## config.mk

```make
export PLATFORM = ihp-sg13g2
export DESIGN_NAME = sine_generator
export DESIGN_NICKNAME = d
export VERILOG_FILES = /design/src/rtl/sine_generator.sv
export SDC_FILE = /design/constraint.sdc
export NUM_CORES = 1
export LEC_CHECK = 0
export ABC_CLOCK_PERIOD_IN_PS = 3000
export BUFFER_PORTS_ARGS = -buffer_cell sg13g2_buf_2
export CAP_MARGIN = 20
export CORE_ASPECT_RATIO = 0.75
export CORE_MARGIN = 18
export CORE_UTILIZATION = 55
export DETAILED_ROUTE_END_ITERATION = 8
export GPL_TIMING_DRIVEN = 0
export PLACE_DENSITY = 0.84
export SETUP_SLACK_MARGIN = 0.02
export SYNTH_ARGS = -nofsm -noshare
export SYNTH_HDL_FRONTEND = slang
export SYNTH_SLANG_ARGS = --single-unit
```

## constraint.sdc

```tcl
create_clock -name clk_i -period 3 [get_ports clk_i]
set_input_delay 0.45 -clock clk_i [delete_from_list [all_inputs] [get_ports clk_i]]
set_output_delay 0.45 -clock clk_i [all_outputs]
set_load 0.005 [all_outputs]
```

## src/rtl/sine_generator.sv

```systemverilog
// -----------------------------------------------------------------------------
// sine_generator
//   Full-scale signed 16-bit test tone built from a 33-entry quarter-wave LUT.
//   There are 128 samples per period. The sample rate is the system clock
//   divided by 2^psc_i.
//
// Ports
//   clk_i   in   1   system clock, all state updates on the rising edge
//   rst_i   in   1   synchronous active-high reset (cnt, phase, output -> 0)
//   psc_i   in   4   prescaler exponent: one sample step every 2^psc_i clocks
//   sine_o  out  16  registered sine sample, two's complement
// -----------------------------------------------------------------------------
module sine_generator (
   input  logic               clk_i,
   input  logic               rst_i,
   input  logic [3:0]         psc_i,
   output logic signed [15:0] sine_o
);

   logic [14:0]        cnt_q, cnt_d;
   logic [6:0]         ph_q, ph_d;
   logic signed [15:0] sine_q, sine_d;
   logic [14:0]        term_cnt;
   logic               tick;

   // round(32767 * sin(2*pi*a/128)) for a = 0..32
   function automatic logic [14:0] quarter_lut(input logic [5:0] a);
      logic [14:0] v;
      case (a)
         6'd0:    v = 15'd0;
         6'd1:    v = 15'd1608;
         6'd2:    v = 15'd3212;
         6'd3:    v = 15'd4808;
         6'd4:    v = 15'd6393;
         6'd5:    v = 15'd7962;
         6'd6:    v = 15'd9512;
         6'd7:    v = 15'd11039;
         6'd8:    v = 15'd12539;
         6'd9:    v = 15'd14010;
         6'd10:   v = 15'd15446;
         6'd11:   v = 15'd16846;
         6'd12:   v = 15'd18204;
         6'd13:   v = 15'd19519;
         6'd14:   v = 15'd20787;
         6'd15:   v = 15'd22005;
         6'd16:   v = 15'd23170;
         6'd17:   v = 15'd24279;
         6'd18:   v = 15'd25329;
         6'd19:   v = 15'd26319;
         6'd20:   v = 15'd27245;
         6'd21:   v = 15'd28105;
         6'd22:   v = 15'd28898;
         6'd23:   v = 15'd29621;
         6'd24:   v = 15'd30273;
         6'd25:   v = 15'd30852;
         6'd26:   v = 15'd31356;
         6'd27:   v = 15'd31785;
         6'd28:   v = 15'd32137;
         6'd29:   v = 15'd32412;
         6'd30:   v = 15'd32609;
         6'd31:   v = 15'd32728;
         6'd32:   v = 15'd32767;
         default: v = 15'd0;
      endcase
      return v;
   endfunction

   // Quadrant decode. n[5] mirrors the index (L[32-a]) and n[6] negates.
   // The magnitude never exceeds 32767, so -32768 cannot be produced.
   function automatic logic signed [15:0] sample(input logic [6:0] n);
      logic [5:0]         a;
      logic signed [15:0] mag;
      a   = n[5] ? (6'd32 - {1'b0, n[4:0]}) : {1'b0, n[4:0]};
      mag = $signed({1'b0, quarter_lut(a)});
      return n[6] ? -mag : mag;
   endfunction

   // Terminal count 2^psc_i - 1, as a run of psc_i low ones.
   // It follows psc_i live. The >= compare forces an immediate tick when the
   // rate is raised while the count is already past the new limit.
   assign term_cnt = ~(15'h7fff << psc_i);
   assign tick     = (cnt_q >= term_cnt);

   always_comb begin
      cnt_d  = cnt_q + 15'd1;
      ph_d   = ph_q;
      sine_d = sine_q;
      if (tick) begin
         cnt_d  = 15'd0;
         ph_d   = ph_q + 7'd1;
         sine_d = sample(ph_q + 7'd1);
      end
   end

   always_ff @(posedge clk_i) begin
      if (rst_i) begin
         cnt_q  <= 15'd0;
         ph_q   <= 7'd0;
         sine_q <= 16'sd0;
      end else begin
         cnt_q  <= cnt_d;
         ph_q   <= ph_d;
         sine_q <= sine_d;
      end
   end

   assign sine_o = sine_q;

endmodule

```

## ihp-sg13g2_excerpts/config.mk

```make
# Excerpt of ihp-sg13g2/config.mk
# A value set with ?= is a default, which the design's own settings replace.
export DONT_USE_CELLS += \
sg13g2_lgcp_1 \
sg13g2_sighold \
sg13g2_slgcp_1 \
sg13g2_dfrbp_2
export MIN_ROUTING_LAYER    ?= Metal2
export MAX_ROUTING_LAYER    ?= Metal5
```

## ihp-sg13g2_excerpts/tech.lef

```lef
# Excerpt of ihp-sg13g2/lef/sg13g2_tech.lef
LAYER Metal2
  TYPE ROUTING ;
  DIRECTION VERTICAL ;
  PITCH 0.48 ;
  WIDTH 0.20 ;
END Metal2
LAYER Metal3
  TYPE ROUTING ;
  DIRECTION HORIZONTAL ;
  PITCH 0.42 ;
  WIDTH 0.20 ;
END Metal3
LAYER Metal4
  TYPE ROUTING ;
  DIRECTION VERTICAL ;
  PITCH 0.48 ;
  WIDTH 0.20 ;
END Metal4
LAYER Metal5
  TYPE ROUTING ;
  DIRECTION HORIZONTAL ;
  PITCH 0.42 ;
  WIDTH 0.20 ;
END Metal5
# Excerpt of ihp-sg13g2/lef/sg13g2_stdcell.lef
SITE CoreSite
  CLASS CORE ;
  SIZE 0.48 BY 3.78 ;
END CoreSite
```

## ihp-sg13g2_excerpts/setRC.tcl

```tcl
# Excerpt of ihp-sg13g2/setRC.tcl
# kohm/um and pF/um, for estimates until the routed wires are extracted.
set_layer_rc -layer Metal2 -resistance 2.53519E-03 -capacitance 1.69121E-04
set_layer_rc -layer Metal3 -resistance 1.54329E-03 -capacitance 1.82832E-04
set_layer_rc -layer Metal4 -resistance 6.31424E-04 -capacitance 1.66454E-04
set_layer_rc -layer Metal5 -resistance 6.84051E-04 -capacitance 8.57431E-05
set_wire_rc -signal -resistance 2.07259E-03 -capacitance 1.73072E-04
set_wire_rc -clock -resistance 2.48603E-03 -capacitance 1.44812E-04
```

## ihp-sg13g2_excerpts/cells.lib

```liberty
/* An excerpt, not the whole library; the values are those that the flow read. It holds, for a
   selection of cell families, the type with the most total area after synthesis of run 1. Some
   cells of the worst setup path after synthesis of run 1 are included. Some of that path's arcs
   have their delay table, in full. Where several tables fit an arc's edges, the slowest sets its
   delay; tables that set no delay on this path are left out. Further tables are examples, with
   their first few index points only. Everything else is left out. */
/* ihp-sg13g2/lib/sg13g2_stdcell_typ_1p20V_25C.lib */
library (sg13g2_stdcell_typ_1p20V_25C) {
  delay_model : table_lookup;
  capacitive_load_unit (1,pf);
  leakage_power_unit : "1pW";
  time_unit : "1ns";
  voltage_unit : "1V";
  nom_temperature : 25;
  nom_voltage : 1.2;
  operating_conditions (sg13g2_stdcell_typ_1p20V_25C) {
    process : 1;
    temperature : 25;
    voltage : 1.2;
  }
  power_lut_template (POWER_7x7ds1) {
    variable_1 : input_transition_time;
    variable_2 : total_output_net_capacitance;
  }
  lu_table_template (TIMING_DELAY_7x7ds1) {
    variable_1 : input_net_transition;
    variable_2 : total_output_net_capacitance;
  }
  power_lut_template (passive_POWER_7x1ds1) {
    variable_1 : input_transition_time;
  }
  cell (sg13g2_a21o_1) {
    area : 12.7008;
    pin (X) {
      direction : "output";
      function : "((A1*A2)+B1)";
      timing () {
        related_pin : "A2";
        timing_sense : positive_unate;
        timing_type : combinational;
        when : "!B1";
        cell_fall (TIMING_DELAY_7x7ds1) {
          index_1 ("0.0186, 0.0966, 0.174, 0.3294, 0.6408, 1.263, 2.5074");
          index_2 ("0.001, 0.0234, 0.039, 0.0648, 0.108, 0.18, 0.3");
          values ( \
            "0.100553, 0.165033, 0.201213, 0.259171, 0.355489, 0.515701, 0.782203", \
            "0.131804, 0.196942, 0.23306, 0.291116, 0.387456, 0.548023, 0.814058", \
            "0.153553, 0.220067, 0.256482, 0.31468, 0.411171, 0.57123, 0.837844", \
            "0.18601, 0.25557, 0.292401, 0.350942, 0.447564, 0.607951, 0.87445", \
            "0.229472, 0.306266, 0.343796, 0.40263, 0.499519, 0.660145, 0.926723", \
            "0.282862, 0.371853, 0.412092, 0.472445, 0.56862, 0.728643, 0.996356", \
            "0.351107, 0.459021, 0.503041, 0.567354, 0.664991, 0.826321, 1.09324" \
          );
        }
      }
    }
    pin (A1) {
      direction : "input";
      capacitance : 0.00271758;
    }
    pin (A2) {
      direction : "input";
      capacitance : 0.00280734;
    }
    pin (B1) {
      direction : "input";
      capacitance : 0.00263163;
    }
  }
  cell (sg13g2_a21oi_1) {
    area : 9.072;
    cell_leakage_power : 114.477;
    pin (Y) {
      direction : "output";
      function : "!((A1*A2)+B1)";
    }
    pin (A1) {
      direction : "input";
      capacitance : 0.00301392;
    }
    pin (A2) {
      direction : "input";
      capacitance : 0.00304949;
    }
    pin (B1) {
      direction : "input";
      capacitance : 0.00287829;
    }
  }
  cell (sg13g2_buf_4) {
    area : 14.5152;
    pin (X) {
      direction : "output";
      function : "A";
      timing () {
        related_pin : "A";
        timing_sense : positive_unate;
        timing_type : combinational;
        cell_rise (TIMING_DELAY_7x7ds1) {
          index_1 ("0.0186, 0.0966, 0.174, 0.3294, 0.6408, 1.263, 2.5074");
          index_2 ("0.001, 0.0936, 0.156, 0.2592, 0.432, 0.72, 1.2");
          values ( \
            "0.0708627, 0.146472, 0.190494, 0.262318, 0.382614, 0.582578, 0.915767", \
            "0.112562, 0.189354, 0.233147, 0.305124, 0.425221, 0.625319, 0.958699", \
            "0.142069, 0.221334, 0.264958, 0.336668, 0.456993, 0.657009, 0.989728", \
            "0.186016, 0.270647, 0.313167, 0.384914, 0.504516, 0.704125, 1.03711", \
            "0.250398, 0.343617, 0.387176, 0.458528, 0.576566, 0.774763, 1.10751", \
            "0.343592, 0.452729, 0.497676, 0.567669, 0.685707, 0.882699, 1.21466", \
            "0.476174, 0.609273, 0.659483, 0.731131, 0.84833, 1.04444, 1.3752" \
          );
        }
      }
    }
    pin (A) {
      direction : "input";
      capacitance : 0.00370215;
    }
  }
  cell (sg13g2_dfrbpq_1) {
    area : 48.9888;
    cell_leakage_power : 510.516;
    pin (Q) {
      direction : "output";
      function : "IQ";
    }
    pin (CLK) {
      direction : "input";
      capacitance : 0.00276968;
      internal_power () {
        rise_power (passive_POWER_7x1ds1) {
          index_1 ("0.0186, 0.0966, 0.174");
          values ( \
            "0.0110468, 0.0106605, 0.0106869" \
          );
        }
      }
    }
    pin (D) {
      direction : "input";
      capacitance : 0.00141962;
    }
    pin (RESET_B) {
      direction : "input";
      capacitance : 0.00508666;
    }
    ff (IQ,IQN) {
      clear : "RESET_B'";
      clocked_on : "CLK";
      next_state : "D";
    }
  }
  cell (sg13g2_o21ai_1) {
    area : 9.072;
    cell_leakage_power : 126.64;
    pin (Y) {
      direction : "output";
      function : "!((A1+A2)*B1)";
      internal_power () {
        related_pin : "B1";
        rise_power (POWER_7x7ds1) {
          index_1 ("0.0186, 0.0966");
          index_2 ("0.001, 0.0234");
          values ( \
            "0.00172614, 0.00224959", \
            "0.00156982, 0.00200902" \
          );
        }
      }
    }
    pin (A1) {
      direction : "input";
      capacitance : 0.00337155;
    }
    pin (A2) {
      direction : "input";
      capacitance : 0.0033406;
    }
    pin (B1) {
      direction : "input";
      capacitance : 0.00320963;
    }
  }
}
```

After elaboration in Yosys (flattened, before gate mapping). Memory sizes are Yosys's and may differ from the RTL's. Index checks and enable logic that the tools add are counted.

Word-level logic and storage cells: 15. Output and inout bits: 16. Input port bits: 6. Register bits after elaboration: 38. Memories kept: 1. ROM bits: 960.

Memories: (name not given) (words 64, bits a word 15, rd ports 1, clocked after Yosys merged registers in 0, wr ports 0, line 29) `case (a)`.

Multiplexer cells: 3. $lt $le $gt $ge: 1. $add $sub $neg: 4. Reduce and logical (&&, ||, !) cells: 1. Shift-type cells: 1. Bitwise logic cells: 1.

Operator list (number): 2-to-1 mux 16 bit (1); negator 15 -> 16 bit (1); adder 15 x 1 -> 15 bit (second input constant) (1); >= comparator 15 bit (1); 2-to-1 mux 15 bit (1); NOT 15 bit (1); left shift 15 x 4 -> 15 bit (first input constant) (1); adder 7 x 1 -> 7 bit (second input constant) (1); 2-to-1 mux 6 bit (1); subtractor 6 x 5 -> 6 bit (first input constant) (1); OR reduction 2 bit (1).

Logic depth before layout (Yosys ltp). Gate-level depths: netlist of run 1. An unclocked memory read counts as a cell.

Word-level depth: 7. Gate-level depth with buffers: 11. Depth with buffers taken out: 7.

Worst setup path after synthesis of run 1. No wires, ideal clock.

Kind: input port to flip-flop. Start point: in psc_i[1]. End point: reg sine_q[5], in the netlist sine_o[5]. Required time: 2.862 ns. Cell stages on the path: 10. Slack: 1.393 ns. Data arrival time: 1.469 ns. Path buffers: 4. Setup time: 0.138 ns. Path through: buf_4 > buf_8 > nand3b_1 > a21o_1 > a21o_1 > o21ai_1 > buf_8 > nand2_1 > buf_4 > a221oi_1.

Cells in the longest elaborated chain, start to end: 3.

Ends and longest elaborated chain: from (decl) (line 16) `input logic [3:0] psc_i,`; left shift 15 x 4 -> 15 bit (line 81) `assign term_cnt = ~(15'h7fff << psc_i);`; NOT 15 bit (line 81); >= comparator 15 bit (line 82) `assign tick = (cnt_q >= term_cnt);`; to (signal assigned) (line 103) `sine_q <= sine_d;`; to (decl) (line 22) `logic signed [15:0] sine_q, sine_d;`.

Every way passes these cells. A chain may end at the register's enable or synchronous reset.

Final worst setup path of run 1.
Start point: reg ph_q[0]. End point: reg sine_q[10], in the netlist sine_o[10].

Cells in the longest elaborated chain, start to end: 7.

Ends and longest elaborated chain: from (decl) (line 21) `logic [6:0] ph_q, ph_d;`; from (signal assigned) (line 102) `ph_q <= ph_d;`; adder 7 x 1 -> 7 bit (*) (line 91) `sine_d = sample(ph_q + 7'd1);`; subtractor 6 x 5 -> 6 bit (line 73) `a = n[5] ? (6'd32 - {1'b0, n[4:0]}) : {1'b0, n[4:0]};`; 2-to-1 mux 6 bit (line 73); memory (64 x 15 bit); 2-to-1 mux 15 bit (line 88) `if (tick) begin`; negator 15 -> 16 bit (line 75) `return n[6] ? -mag : mag;`; 2-to-1 mux 16 bit (*) (line 75).

Mark *: on every way between the ends. The rest lies on a longest branch, timed or not. The select of a mux whose other input is x is not followed.

Cells and area after synthesis of run 1, for the excerpt's cell types.
Cells by type: dfrbpq_1 (number 38, area of all instances 1861.6 sq um); o21ai_1 (number 55, area of all instances 499.0 sq um); a21oi_1 (number 52, area of all instances 471.7 sq um); a21o_1 (number 18, area of all instances 228.6 sq um); buf_4 (number 9, area of all instances 130.6 sq um); other types (32) (number 405, area of all instances 4257.8 sq um); total (number 577, area of all instances 7449.3 sq um).

Worst setup path after synthesis of run 1, arc by arc. No wires, ideal clock.

Kind: input port to flip-flop. Input arrival: 0.4500 ns.

Arc by arc: buf_4 (arc A -> X, edge in and out rise -> rise, input transition 0.0000 ns, load 0.0245 pF, arc delay 0.0800 ns, output arrival 0.5300 ns); buf_8 (arc A -> X, edge in and out rise -> rise, input transition 0.0408 ns, load 0.0296 pF, arc delay 0.0779 ns, output arrival 0.6079 ns); nand3b_1 (arc B -> Y, edge in and out rise -> fall, input transition 0.0292 ns, load 0.0056 pF, arc delay 0.0880 ns, output arrival 0.6960 ns); a21o_1 (arc A1 -> X, edge in and out fall -> fall, input transition 0.0745 ns, load 0.0058 pF, arc delay 0.1271 ns, output arrival 0.8230 ns); a21o_1 (arc A2 -> X, edge in and out fall -> fall, input transition 0.0359 ns, load 0.0033 pF, arc delay 0.1140 ns, output arrival 0.9371 ns); o21ai_1 (arc A1 -> Y, edge in and out fall -> rise, input transition 0.0289 ns, load 0.0087 pF, arc delay 0.1248 ns, output arrival 1.0618 ns); buf_8 (arc A -> X, edge in and out rise -> rise, input transition 0.1239 ns, load 0.0263 pF, arc delay 0.1125 ns, output arrival 1.1743 ns); nand2_1 (arc B -> Y, edge in and out rise -> fall, input transition 0.0314 ns, load 0.0061 pF, arc delay 0.0608 ns, output arrival 1.2352 ns); buf_4 (arc A -> X, edge in and out fall -> fall, input transition 0.0744 ns, load 0.0362 pF, arc delay 0.1139 ns, output arrival 1.3490 ns); a221oi_1 (arc A1 -> Y, edge in and out fall -> rise, input transition 0.0434 ns, load 0.0014 pF, arc delay 0.1195 ns, output arrival 1.4685 ns).

Data arrival time: 1.4685 ns. Required time: 2.8617 ns. Slack: 1.3931 ns.

==> impl_metrics.env, run 1 <==
export IMPL_ctsHoldBuffers=0
export IMPL_routed_wl_microns=19900
export IMPL_grt_overflow=0
export IMPL_n_antenna_cell=0
export IMPL_cts_buffers=9
export IMPL_postCtsSetupRepairBufs=0
export IMPL_std_cell_rows=26
export IMPL_synth_area_leaders="dfrbpq_1, o21ai_1, a21oi_1, a221oi_1, nor2_1"
export IMPL_n_tap_cell=0
export IMPL_grtUsageTotal=0.119
export IMPL_gp_congestion=0.574
export IMPL_pwr_density_cell_nw_per_um2=151
export IMPL_ys_ff_latch=38
export IMPL_die_w_microns=170
export IMPL_power_uw=1280
export IMPL_start_util=0.566
export IMPL_htreeDepth=3
export IMPL_yosysTopAreaCell="dfrbpq_1"
export IMPL_drt_iter0_markers=867
export IMPL_max_freq_mhz=433
export IMPL_ys_types=37
export IMPL_power_leakage_uw=0.340
export IMPL_clk_pin_slew_ns=0.04
export IMPL_hold_violations=0
export IMPL_drive_gt1_frac=0.128
export IMPL_grt_pass1_vias=4758
export IMPL_irDropWorstVdd_mv=2.54
export IMPL_whs_ns=0.311
export IMPL_via_per_inst=7.16
export IMPL_ant_nets=0
export IMPL_cp_max_fo=8
export IMPL_crit_required_ns=3.08
export IMPL_first_pass_iters=5
export IMPL_place_hpwl_microns=15900
export IMPL_drv_fanout=0
export IMPL_synthCells=577
export IMPL_syn_to_final_growth_pct=13.1
export IMPL_setup_tns_ns=0
export IMPL_rsz0062_at_grt="false"
export IMPL_cts_sinks=38
export IMPL_clk_latency_ns=0.23
export IMPL_vias=4999
export IMPL_drv_slew=0
export IMPL_coreArea_sq_um=13200
export IMPL_crit_path_end_kind="flop"
export IMPL_ys_warn_count=1
export IMPL_synth_seq_area_share=0.250
export IMPL_design_die_area_sq_um=23300
export IMPL_cts_tree="done"
export IMPL_hp_class="reg -> reg"
export IMPL_io_pins=22
export IMPL_antenna_found_initial=0
export IMPL_grt_start_max_net_pins=9
export IMPL_mostFrequentLayoutCell="buf_1"
export IMPL_portBuffers=19
export IMPL_finClkSkew_ns=0.00747
export IMPL_die_y_microns=137
export IMPL_status="finished, final reports clean"
export IMPL_worstPathArrival_ns=2.39
export IMPL_cts_root_buf="buf_4"
export IMPL_criticalPathCategory="reg -> reg"
export IMPL_clock_path_buffers=2
export IMPL_routedWlPerCell_microns=28.5
export IMPL_drv_cap=0
export IMPL_fin_crit_ns=2.31
export IMPL_grt_pass1_wl_microns=31700
export IMPL_period_share=0.770
export IMPL_setup_viol=0
export IMPL_synth_area_per_cell_sq_um=12.9
export IMPL_finalNetCount=704
export IMPL_synthesis_area_sq_um=7450
export IMPL_start_kind="flop"
export IMPL_mostFrequentLayoutCells="buf_1, o21ai_1, a21oi_1, nor2_1, buf_2"
export IMPL_synth_top_cell_area_share=0.250
export IMPL_slew_headroom=0.870
export IMPL_drc=0
export IMPL_synthFlopType="dfrbpq_1"
export IMPL_cts_resized=0
export IMPL_worst_pin_slew_ns=0.327
-- worst max-delay path, stage by stage (launching register included) --
cell      delay, ns
dfrbpq_1       0.17
buf_2          0.08
buf_1          0.21
buf_4          0.17
buf_1          0.21
buf_2          0.16
buf_1          0.19
buf_2          0.16
buf_1          0.23
nand3_1        0.12
a21oi_1        0.10
a22oi_1        0.10
nor2_1         0.08
a221oi_1       0.05
nor3_1         0.15
-- cells by family (layout without fill, tap and decap cells) --
| kind of cell | after synthesis | after routing | share of synthesized area |
|---|---|---|---|
| other cells | 1 | 38 | 0.000974 |
| compound gates | 168 | 168 | 0.236 |
| simple gates | 253 | 253 | 0.309 |
| mux | 15 | 15 | 0.0370 |
| buf+inv | 82 | 166 | 0.128 |
| flops | 38 | 38 | 0.250 |
| xor+xnor | 20 | 20 | 0.0390 |
-- power breakdown --
part	internal, uW	total (uW)	switching [uW]
clock	112	231	118
combinational	138	342	204
sequential	699	703	4.06
total	949	1280	326
-- worst paths after layout --
kind | startpoint | end | slack [ns] | depth (start not counted)
min reg2reg | sine_o[4]$_SDFFE_PP0P_ | sine_o[4]$_SDFFE_PP0P_ | 0.31 | 2
max | ph_q[0]$_SDFFE_PP0P_ | sine_o[10]$_SDFFE_PP0P_ | 0.69 | 14
min | sine_o[4]$_SDFFE_PP0P_ | sine_o[4]$_SDFFE_PP0P_ | 0.31 | 2
max reg2reg | ph_q[0]$_SDFFE_PP0P_ | sine_o[10]$_SDFFE_PP0P_ | 0.69 | 14
-- sequential cells by signal, summed over array words and instances (netlist names) --
name	flops
sine_o	16
cnt_q	15
ph_q	7
-- synthesized netlist by cell type, types with 3 or more instances --
| master | n |
|---|---|
| nand4_1 | 14 |
| or2_1 | 14 |
| o21ai_1 | 55 |
| nand2_1 | 35 |
| nand3_1 | 26 |
| nor3_2 | 3 |
| nand3b_1 | 10 |
| or3_1 | 4 |
| nor2b_1 | 25 |
| xor2_1 | 7 |
| and2_1 | 9 |
| buf_1 | 19 |
| dfrbpq_1 | 38 |
| buf_8 | 12 |
| a21o_1 | 18 |
| nor2_1 | 44 |
| a22oi_1 | 17 |
| nor4_1 | 4 |
| buf_4 | 9 |
| mux2_1 | 13 |
| a221oi_1 | 26 |
| xnor2_1 | 13 |
| inv_1 | 14 |
| nand2b_1 | 25 |
| buf_2 | 23 |
| nor3_1 | 32 |
| a21oi_1 | 52 |
-- layer usage --
layer	up-vias	wire length [microns]	GRT usage	part of all wire
Metal1	2276	-	-	-
Metal2	2214	7940	0.273	0.40
Metal3	461	9460	0.204	0.48
Metal4	48	2080	0.00691	0.10
Metal5	-	411	0.00199	0.021
-- cell type report --
class,instances,area [sq um]
Timing Repair Buffer,73,564
Buffer,65,851
Tie cell,38,276
Inverter,17,102
Sequential cell,38,1860
Clock buffer,9,131
Fill cell,703,4740
Clock inverter,2,10.9
Multi-Input combinational cell,456,4630
-- metrics by stage --
step | cells | worst slack [ns] | cell area (sq um) | utilization
3_5_place_dp | 687 | 0.838 | 8280 | 0.629
4_1_cts | 698 | 0.821 | 8420 | 0.640
3_3_place_gp | 633 | 1.20 | 7890 | 0.600
2_1_floorplan | 614 | 1.39 | 7720 | -
6_report | 698 | 0.691 | 8420 | 0.640
5_1_grt | 698 | 0.626 | 8420 | 0.640
(Power assumes the default switching activity.)
==> run 2: changes to the inputs <==
ABC_AREA = 1   (was not set)
ABC_CLOCK_PERIOD_IN_PS = 2050   (was 3000)
PLACE_DENSITY = 0.89   (was 0.84)
clock period = 2.05 ns   (was 3 ns; I/O delays follow)
==> run 2 against run 1 <==
Final area down 27%; wire length down 44%; fmax up 19%; highest routed layer unchanged; die area down 23%; worst hold slack worse by 0.031 ns; clock power up 45%; via count down 37%; critical path depth up 2; cell count down 23%; worst setup slack worse by 0.58 ns.
==> impl_metrics.env, run 2 <==
export IMPL_drv_cap=0
export IMPL_syn_to_final_growth_pct=18.0
export IMPL_path_buf_inv=3
export IMPL_drv_slew=0
export IMPL_power_uw=1390
export IMPL_clock_path_buffers=2
export IMPL_cts_sinks=38
export IMPL_grtUsageTotal=0.0852
export IMPL_largest_reg_flops=16
export IMPL_setup_ws_ns=0.115
export IMPL_synthCells=430
export IMPL_mostFrequentLayoutCell="nand2_1"
export IMPL_pwr_share_comb=0.037
export IMPL_ctsHoldBuffers=0
export IMPL_finalNetCount=542
export IMPL_n_antenna_cell=0
export IMPL_synth_common_cells="nand2_1, nor2_1, o21ai_1, inv_1, a21oi_1"
export IMPL_crit_required_ns=2.16
export IMPL_switching_share=0.150
export IMPL_synthFlopType="dfrbpq_1"
export IMPL_drv_fanout=0
export IMPL_hold_path_startpoint="rst_i"
export IMPL_grt_start_max_net_pins=9
export IMPL_cts_root_buf="buf_4"
export IMPL_first_pass_iters=4
export IMPL_setup_viol=0
export IMPL_yosysTopAreaCell="dfrbpq_1"
export IMPL_synth_area_leaders="dfrbpq_1, nand2_1, o21ai_1, nor2_1, a21oi_1"
export IMPL_drt_iter0_markers=202
export IMPL_drive_gt1_frac=0.179
export IMPL_io_pins=22
export IMPL_hold_violations=0
export IMPL_start_util=0.561
export IMPL_placed_cells=505
export IMPL_clk_pin_slew_ns=0.04
export IMPL_hp_class="in -> reg"
export IMPL_layout_cells_non_filler=536
export IMPL_crit_chain="nand2_2 -> nor2b_2 -> nand3_1 -> nand2_2 -> nand2_2 -> a21oi_2 -> buf_1 -> buf_4 -> buf_1 -> nor2_1 -> a22oi_1 -> o21ai_1 -> nand2_1 -> nor2_1 -> nor3_2 -> nor2_1"
export IMPL_antenna_found_initial=0
export IMPL_std_cell_rows=22
export IMPL_ant_nets=0
export IMPL_crit_path_end_kind="flop"
export IMPL_synth_top_cell_area_share=0.357
export IMPL_power_leakage_uw=0.221
export IMPL_worstPathArrival_ns=2.04
export IMPL_grt_pass1_vias=3062
export IMPL_clk_latency_ns=0.23
export IMPL_whs_path_depth=3
export IMPL_irDropWorstVdd_mv=3.18
export IMPL_vias=3147
export IMPL_ys_ff_latch=38
export IMPL_period_share=0.944
export IMPL_n_tap_cell=0
export IMPL_synthesis_area_sq_um=5220
export IMPL_synth_seq_area_share=0.357
export IMPL_finClkSkew_ns=0.00453
export IMPL_seq_area_sq_um=1870
export IMPL_slowest_stage="dfrbpq_2"
export IMPL_grt_overflow=0
export IMPL_r2r_end="sine_o[10]$_SDFFE_PP0P_"
export IMPL_fin_crit_ns=1.93
export IMPL_die_y_microns=120
export IMPL_max_freq_mhz=517
export IMPL_mostFrequentLayoutCells="nand2_1, nor2_1, o21ai_1, inv_1, a21oi_1"
export IMPL_pwr_share_clk=0.240
export IMPL_cp_max_fo=8
export IMPL_worst_pin_slew_ns=0.239
export IMPL_drc=0
export IMPL_ff2ff_path_depth=16
export IMPL_power_switching_uw=209
export IMPL_criticalPathCategory="reg -> reg"
export IMPL_hold_end="sine_o[3]$_SDFFE_PP0P_"
export IMPL_portBuffers=21
export IMPL_multi_input_area_sq_um=2920
export IMPL_fill_cells=515
export IMPL_routed_wl_microns=11000
export IMPL_design_die_area_sq_um=17900
export IMPL_ys_types=29
export IMPL_synth_most_common_cell="nand2_1"
export IMPL_design_area_sq_um=6160
export IMPL_cpPeakStageDelay_ns=0.22
export IMPL_seqPwrFrac=0.724
export IMPL_die_w_microns=148
export IMPL_routedWlPerCell_microns=20.6
export IMPL_ys_warn_count=1
export IMPL_cts_buffers=9
export IMPL_critPathTopFamily="simple AND/OR/NAND/NOR gates"
export IMPL_via_per_inst=5.87
export IMPL_grt_pass1_wl_microns=17500
export IMPL_gp_congestion=0.523
export IMPL_htreeDepth=3
export IMPL_rrSetupSlack_ns=0.12
export IMPL_place_hpwl_microns=8660
export IMPL_start_kind="flop"
export IMPL_internal_power_uw=1180
export IMPL_whs_ns=0.280
export IMPL_placed_area_sq_um=5800
export IMPL_status="finished, final reports clean"
export IMPL_cts_tree="done"
export IMPL_preCtsSetupSlack_ns=-0.237
export IMPL_coreArea_sq_um=9300
export IMPL_pwr_density_cell_nw_per_um2=226
export IMPL_slew_headroom=0.905
export IMPL_worstReg2RegStart="ph_q[1]$_SDFFE_PP0P_"
export IMPL_synth_area_per_cell_sq_um=12.1
==> run 2: logic make-up after synthesis <==
family / synth area share
flops: 0.357
simple gates: 0.354
other cells: 0.00139
compound gates: 0.185
buf+inv: 0.0834
xor+xnor: 0.0195
==> run 2: tightest hold or removal path: cells and delay by family <==
| family | cells | cell delay (ns) |
|---|---|---|
| and+or+nand+nor | 1 | 0.07 |
| buffers and inverters | 1 | 0.06 |
| AOI/OAI and AO/OA | 1 | 0.03 |
==> run 2: how the worst max path moves through the flow <==
stage | from | end | depth (start not counted)
after floorplan | ph_q[0]$_SDFFE_PP0P_ | sine_o[3]$_SDFFE_PP0P_ | 17
after global placement | psc_i[2] | cnt_q[12]$_SDFF_PP0_ | 17
after detailed placement | psc_i[3] | cnt_q[12]$_SDFF_PP0_ | 20
after CTS | ph_q[1]$_SDFFE_PP0P_ | sine_o[10]$_SDFFE_PP0P_ | 15
after global routing | ph_q[1]$_SDFFE_PP0P_ | sine_o[3]$_SDFFE_PP0P_ | 16
final | ph_q[1]$_SDFFE_PP0P_ | sine_o[10]$_SDFFE_PP0P_ | 16
==> run 2: per-stage QoR <==
stage | TNS (ns) | util
2_1_floorplan | 0 | -
4_1_cts | 0 | 0.643
3_3_place_gp | 0 | 0.611
3_5_place_dp | -3.40 | 0.624
5_1_grt | -0.0610 | 0.663
6_report | 0 | 0.663
==> run 2: power groups by stage <==
stage          logic [uW]  clock network [uW]  registers, uW
5_1_grt              57.2                 376           1010
3_3_place_gp         43.8                   0           1020
4_1_cts              47.6                 343           1010
3_5_place_dp         47.4                   0           1020
2_1_floorplan        32.6                   0           1020
6_report             51.2                 334           1010
==> run 2: repair_timing <==
action	4_1_cts	5_1_grt
resized for setup	2	16
endpoints found under the setup margin	13	28
gates cloned	0	0
pin swaps	2	5
setup buffers	4	16
==> run 2: cell type report <==
cell class,instances,area share
Timing Repair Buffer,58,0.0833
Buffer,15,0.0277
Multi-Input combinational cell,328,0.474
Clock buffer,9,0.0212
Clock inverter,2,0.00177
Tie cell,38,0.0448
Inverter,48,0.0439
Sequential cell,38,0.303
==> run 2: per-layer routing <==
| metal | vias up | track usage | routed length [microns] |
|---|---|---|---|
| Metal5 | - | 0 | 101 |
| Metal4 | 5 | 0 | 527 |
| Metal1 | 1607 | - | - |
| Metal2 | 1415 | 0.194 | 5130 |
| Metal3 | 120 | 0.152 | 5290 |
==> run 3: changes to the inputs <==
CTS_CLUSTER_DIAMETER = 100   (was not set)
PLACE_DENSITY = 0.8   (was 0.89)
==> run 3 against run 2 <==
Core utilization is 0.78 points lower; sequential cell count stayed put; sequential share of layout area is 0.36 points higher; critical path type is now in -> reg; critical endpoint is now ph_q[5]$_SDFFE_PP0P_; largest cell class unchanged; largest power group unchanged.
==> impl_metrics.env, run 3 (synthesis gave the netlist of run 2 again) <==
export IMPL_crit_path_end_kind="flop"
export IMPL_mostFrequentLayoutCells="nand2_1, nor2_1, o21ai_1, inv_1, a21oi_1"
export IMPL_syn_to_final_growth_pct=16.6
export IMPL_vias=2984
export IMPL_design_die_area_sq_um=17900
export IMPL_seqPwrFrac=0.723
export IMPL_power_leakage_uw=0.228
export IMPL_hp_class="in -> reg"
export IMPL_n_tap_cell=0
export IMPL_grt_start_max_net_pins=9
export IMPL_ant_nets=0
export IMPL_cts_buffers=9
export IMPL_criticalPathCategory="in -> reg"
export IMPL_clk_pin_slew_ns=0.04
export IMPL_cts_tree="done"
export IMPL_setup_ws_ns=0.141
export IMPL_finClkSkew_ns=0.00616
export IMPL_die_w_microns=148
export IMPL_mostFrequentLayoutCell="nand2_1"
export IMPL_drc=0
export IMPL_period_share=0.931
export IMPL_worst_pin_slew_ns=0.204
export IMPL_switching_share=0.151
export IMPL_pwr_share_comb=0.036
export IMPL_drt_iter0_markers=212
export IMPL_gp_congestion=0.476
export IMPL_crit_required_ns=2.16
export IMPL_via_per_inst=5.64
export IMPL_setup_viol=0
export IMPL_clk_latency_ns=0.23
export IMPL_std_cell_rows=22
export IMPL_n_antenna_cell=0
export IMPL_io_pins=22
export IMPL_preCtsSetupSlack_ns=-0.283
export IMPL_power_switching_uw=211
export IMPL_htreeDepth=3
export IMPL_portBuffers=21
export IMPL_pwr_share_clk=0.241
export IMPL_cts_root_buf="buf_4"
export IMPL_largest_reg_flops=16
export IMPL_whs_ns=0.259
export IMPL_slew_headroom=0.919
export IMPL_fin_crit_ns=1.91
export IMPL_drv_cap=0
export IMPL_drv_slew=0
export IMPL_first_pass_iters=4
export IMPL_start_util=0.561
export IMPL_routed_wl_microns=10600
export IMPL_irDropWorstVdd_mv=3.33
export IMPL_max_freq_mhz=524
export IMPL_start_kind="primary input"
export IMPL_status="finished, final reports clean"
export IMPL_place_hpwl_microns=8520
export IMPL_die_y_microns=120
export IMPL_grt_pass1_wl_microns=17200
export IMPL_antenna_found_initial=0
export IMPL_routedWlPerCell_microns=20.0
export IMPL_finalNetCount=535
export IMPL_grt_pass1_vias=2931
export IMPL_pwr_density_cell_nw_per_um2=229
export IMPL_clock_path_buffers=2
export IMPL_coreArea_sq_um=9300
export IMPL_grtUsageTotal=0.0845
export IMPL_cts_sinks=38
export IMPL_drv_fanout=0
export IMPL_hold_violations=0
export IMPL_worstPathArrival_ns=2.02
export IMPL_internal_power_uw=1180
export IMPL_drive_gt1_frac=0.185
export IMPL_cp_max_fo=8
export IMPL_grt_overflow=0
-- run 3: final cells by class --
| type | count | area, sq um |
|---|---|---|
| multi-input cells | 328 | 2930 |
| flip-flops and latches | 38 | 1870 |
| plain buffers | 15 | 165 |
| clock inverters | 2 | 10.9 |
| fillers | 507 | 3210 |
| inverters | 48 | 272 |
| repair buffers | 51 | 439 |
| clock buffers | 9 | 131 |
| tie cells | 38 | 276 |
-- run 3: what timing repair did --
action | 4_1_cts | 5_1_grt
hold buffers | 0 | 0
pin swaps | 1 | 5
endpoints found under the setup margin | 12 | 28
setup buffers | 1 | 12
gates resized for setup | 2 | 16
-- run 3: per-layer routing --
| layer | track usage | up-vias | wire [microns] |
|---|---|---|---|
| Metal3 | 0.154 | 79 | 5360 |
| Metal5 | 0 | - | 0 |
| Metal2 | 0.188 | 1314 | 4890 |
| Metal4 | 0.000531 | 0 | 351 |
| Metal1 | - | 1591 | - |
-- run 3: worst paths after layout --
kind | from | endpoint | slack [ns] | depth (start not counted)
worst min-delay path | rst_i | sine_o[3]$_SDFFE_PP0P_ | 0.26 | 3
worst min register to register | sine_o[0]$_SDFFE_PP0P_ | sine_o[0]$_SDFFE_PP0P_ | 0.29 | 2
worst max register to register | ph_q[2]$_SDFFE_PP0P_ | sine_o[9]$_SDFFE_PP0P_ | 0.19 | 16
worst max-delay path | psc_i[3] | ph_q[5]$_SDFFE_PP0P_ | 0.14 | 21
-- run 3: metrics by stage --
step	instances	total power (uW)	area [sq um]	utilization	setup TNS [ns]
after CTS	517	1400	5950	0.640	0
after global placement	488	1060	5680	0.611	0
after detailed placement	505	1070	5800	0.624	-4.04
after floorplan	467	1050	5490	-	0
after global routing	529	1440	6090	0.655	-0.0282
final	529	1390	6090	0.655	0
-- run 3: critical path, stage by stage --
cell and delay [ns]:
buf_2 0.07, inv_1 0.06, buf_2 0.13, nand3_1 0.10
nand2_1 0.05, nand4_1 0.10, nand3_1 0.06, nand2b_1 0.06
nand2_1 0.06, nand2_1 0.06, nand2_1 0.04, nand2_1 0.04
nand2_1 0.04, nand2_1 0.05, nand2_1 0.07, buf_2 0.12
buf_2 0.15, buf_1 0.14, buf_2 0.16, o21ai_1 0.08
a21oi_1 0.07
-- run 3: power groups by stage --
stage / Sequential, uW / Combinational (uW) / Clock, uW
after floorplan: 1020 / 32.6 / 0
after global placement: 1020 / 43.9 / 0
after detailed placement: 1020 / 47.2 / 0
after CTS: 1010 / 47.4 / 345
after global routing: 1010 / 56.8 / 378
final: 1010 / 50.7 / 336
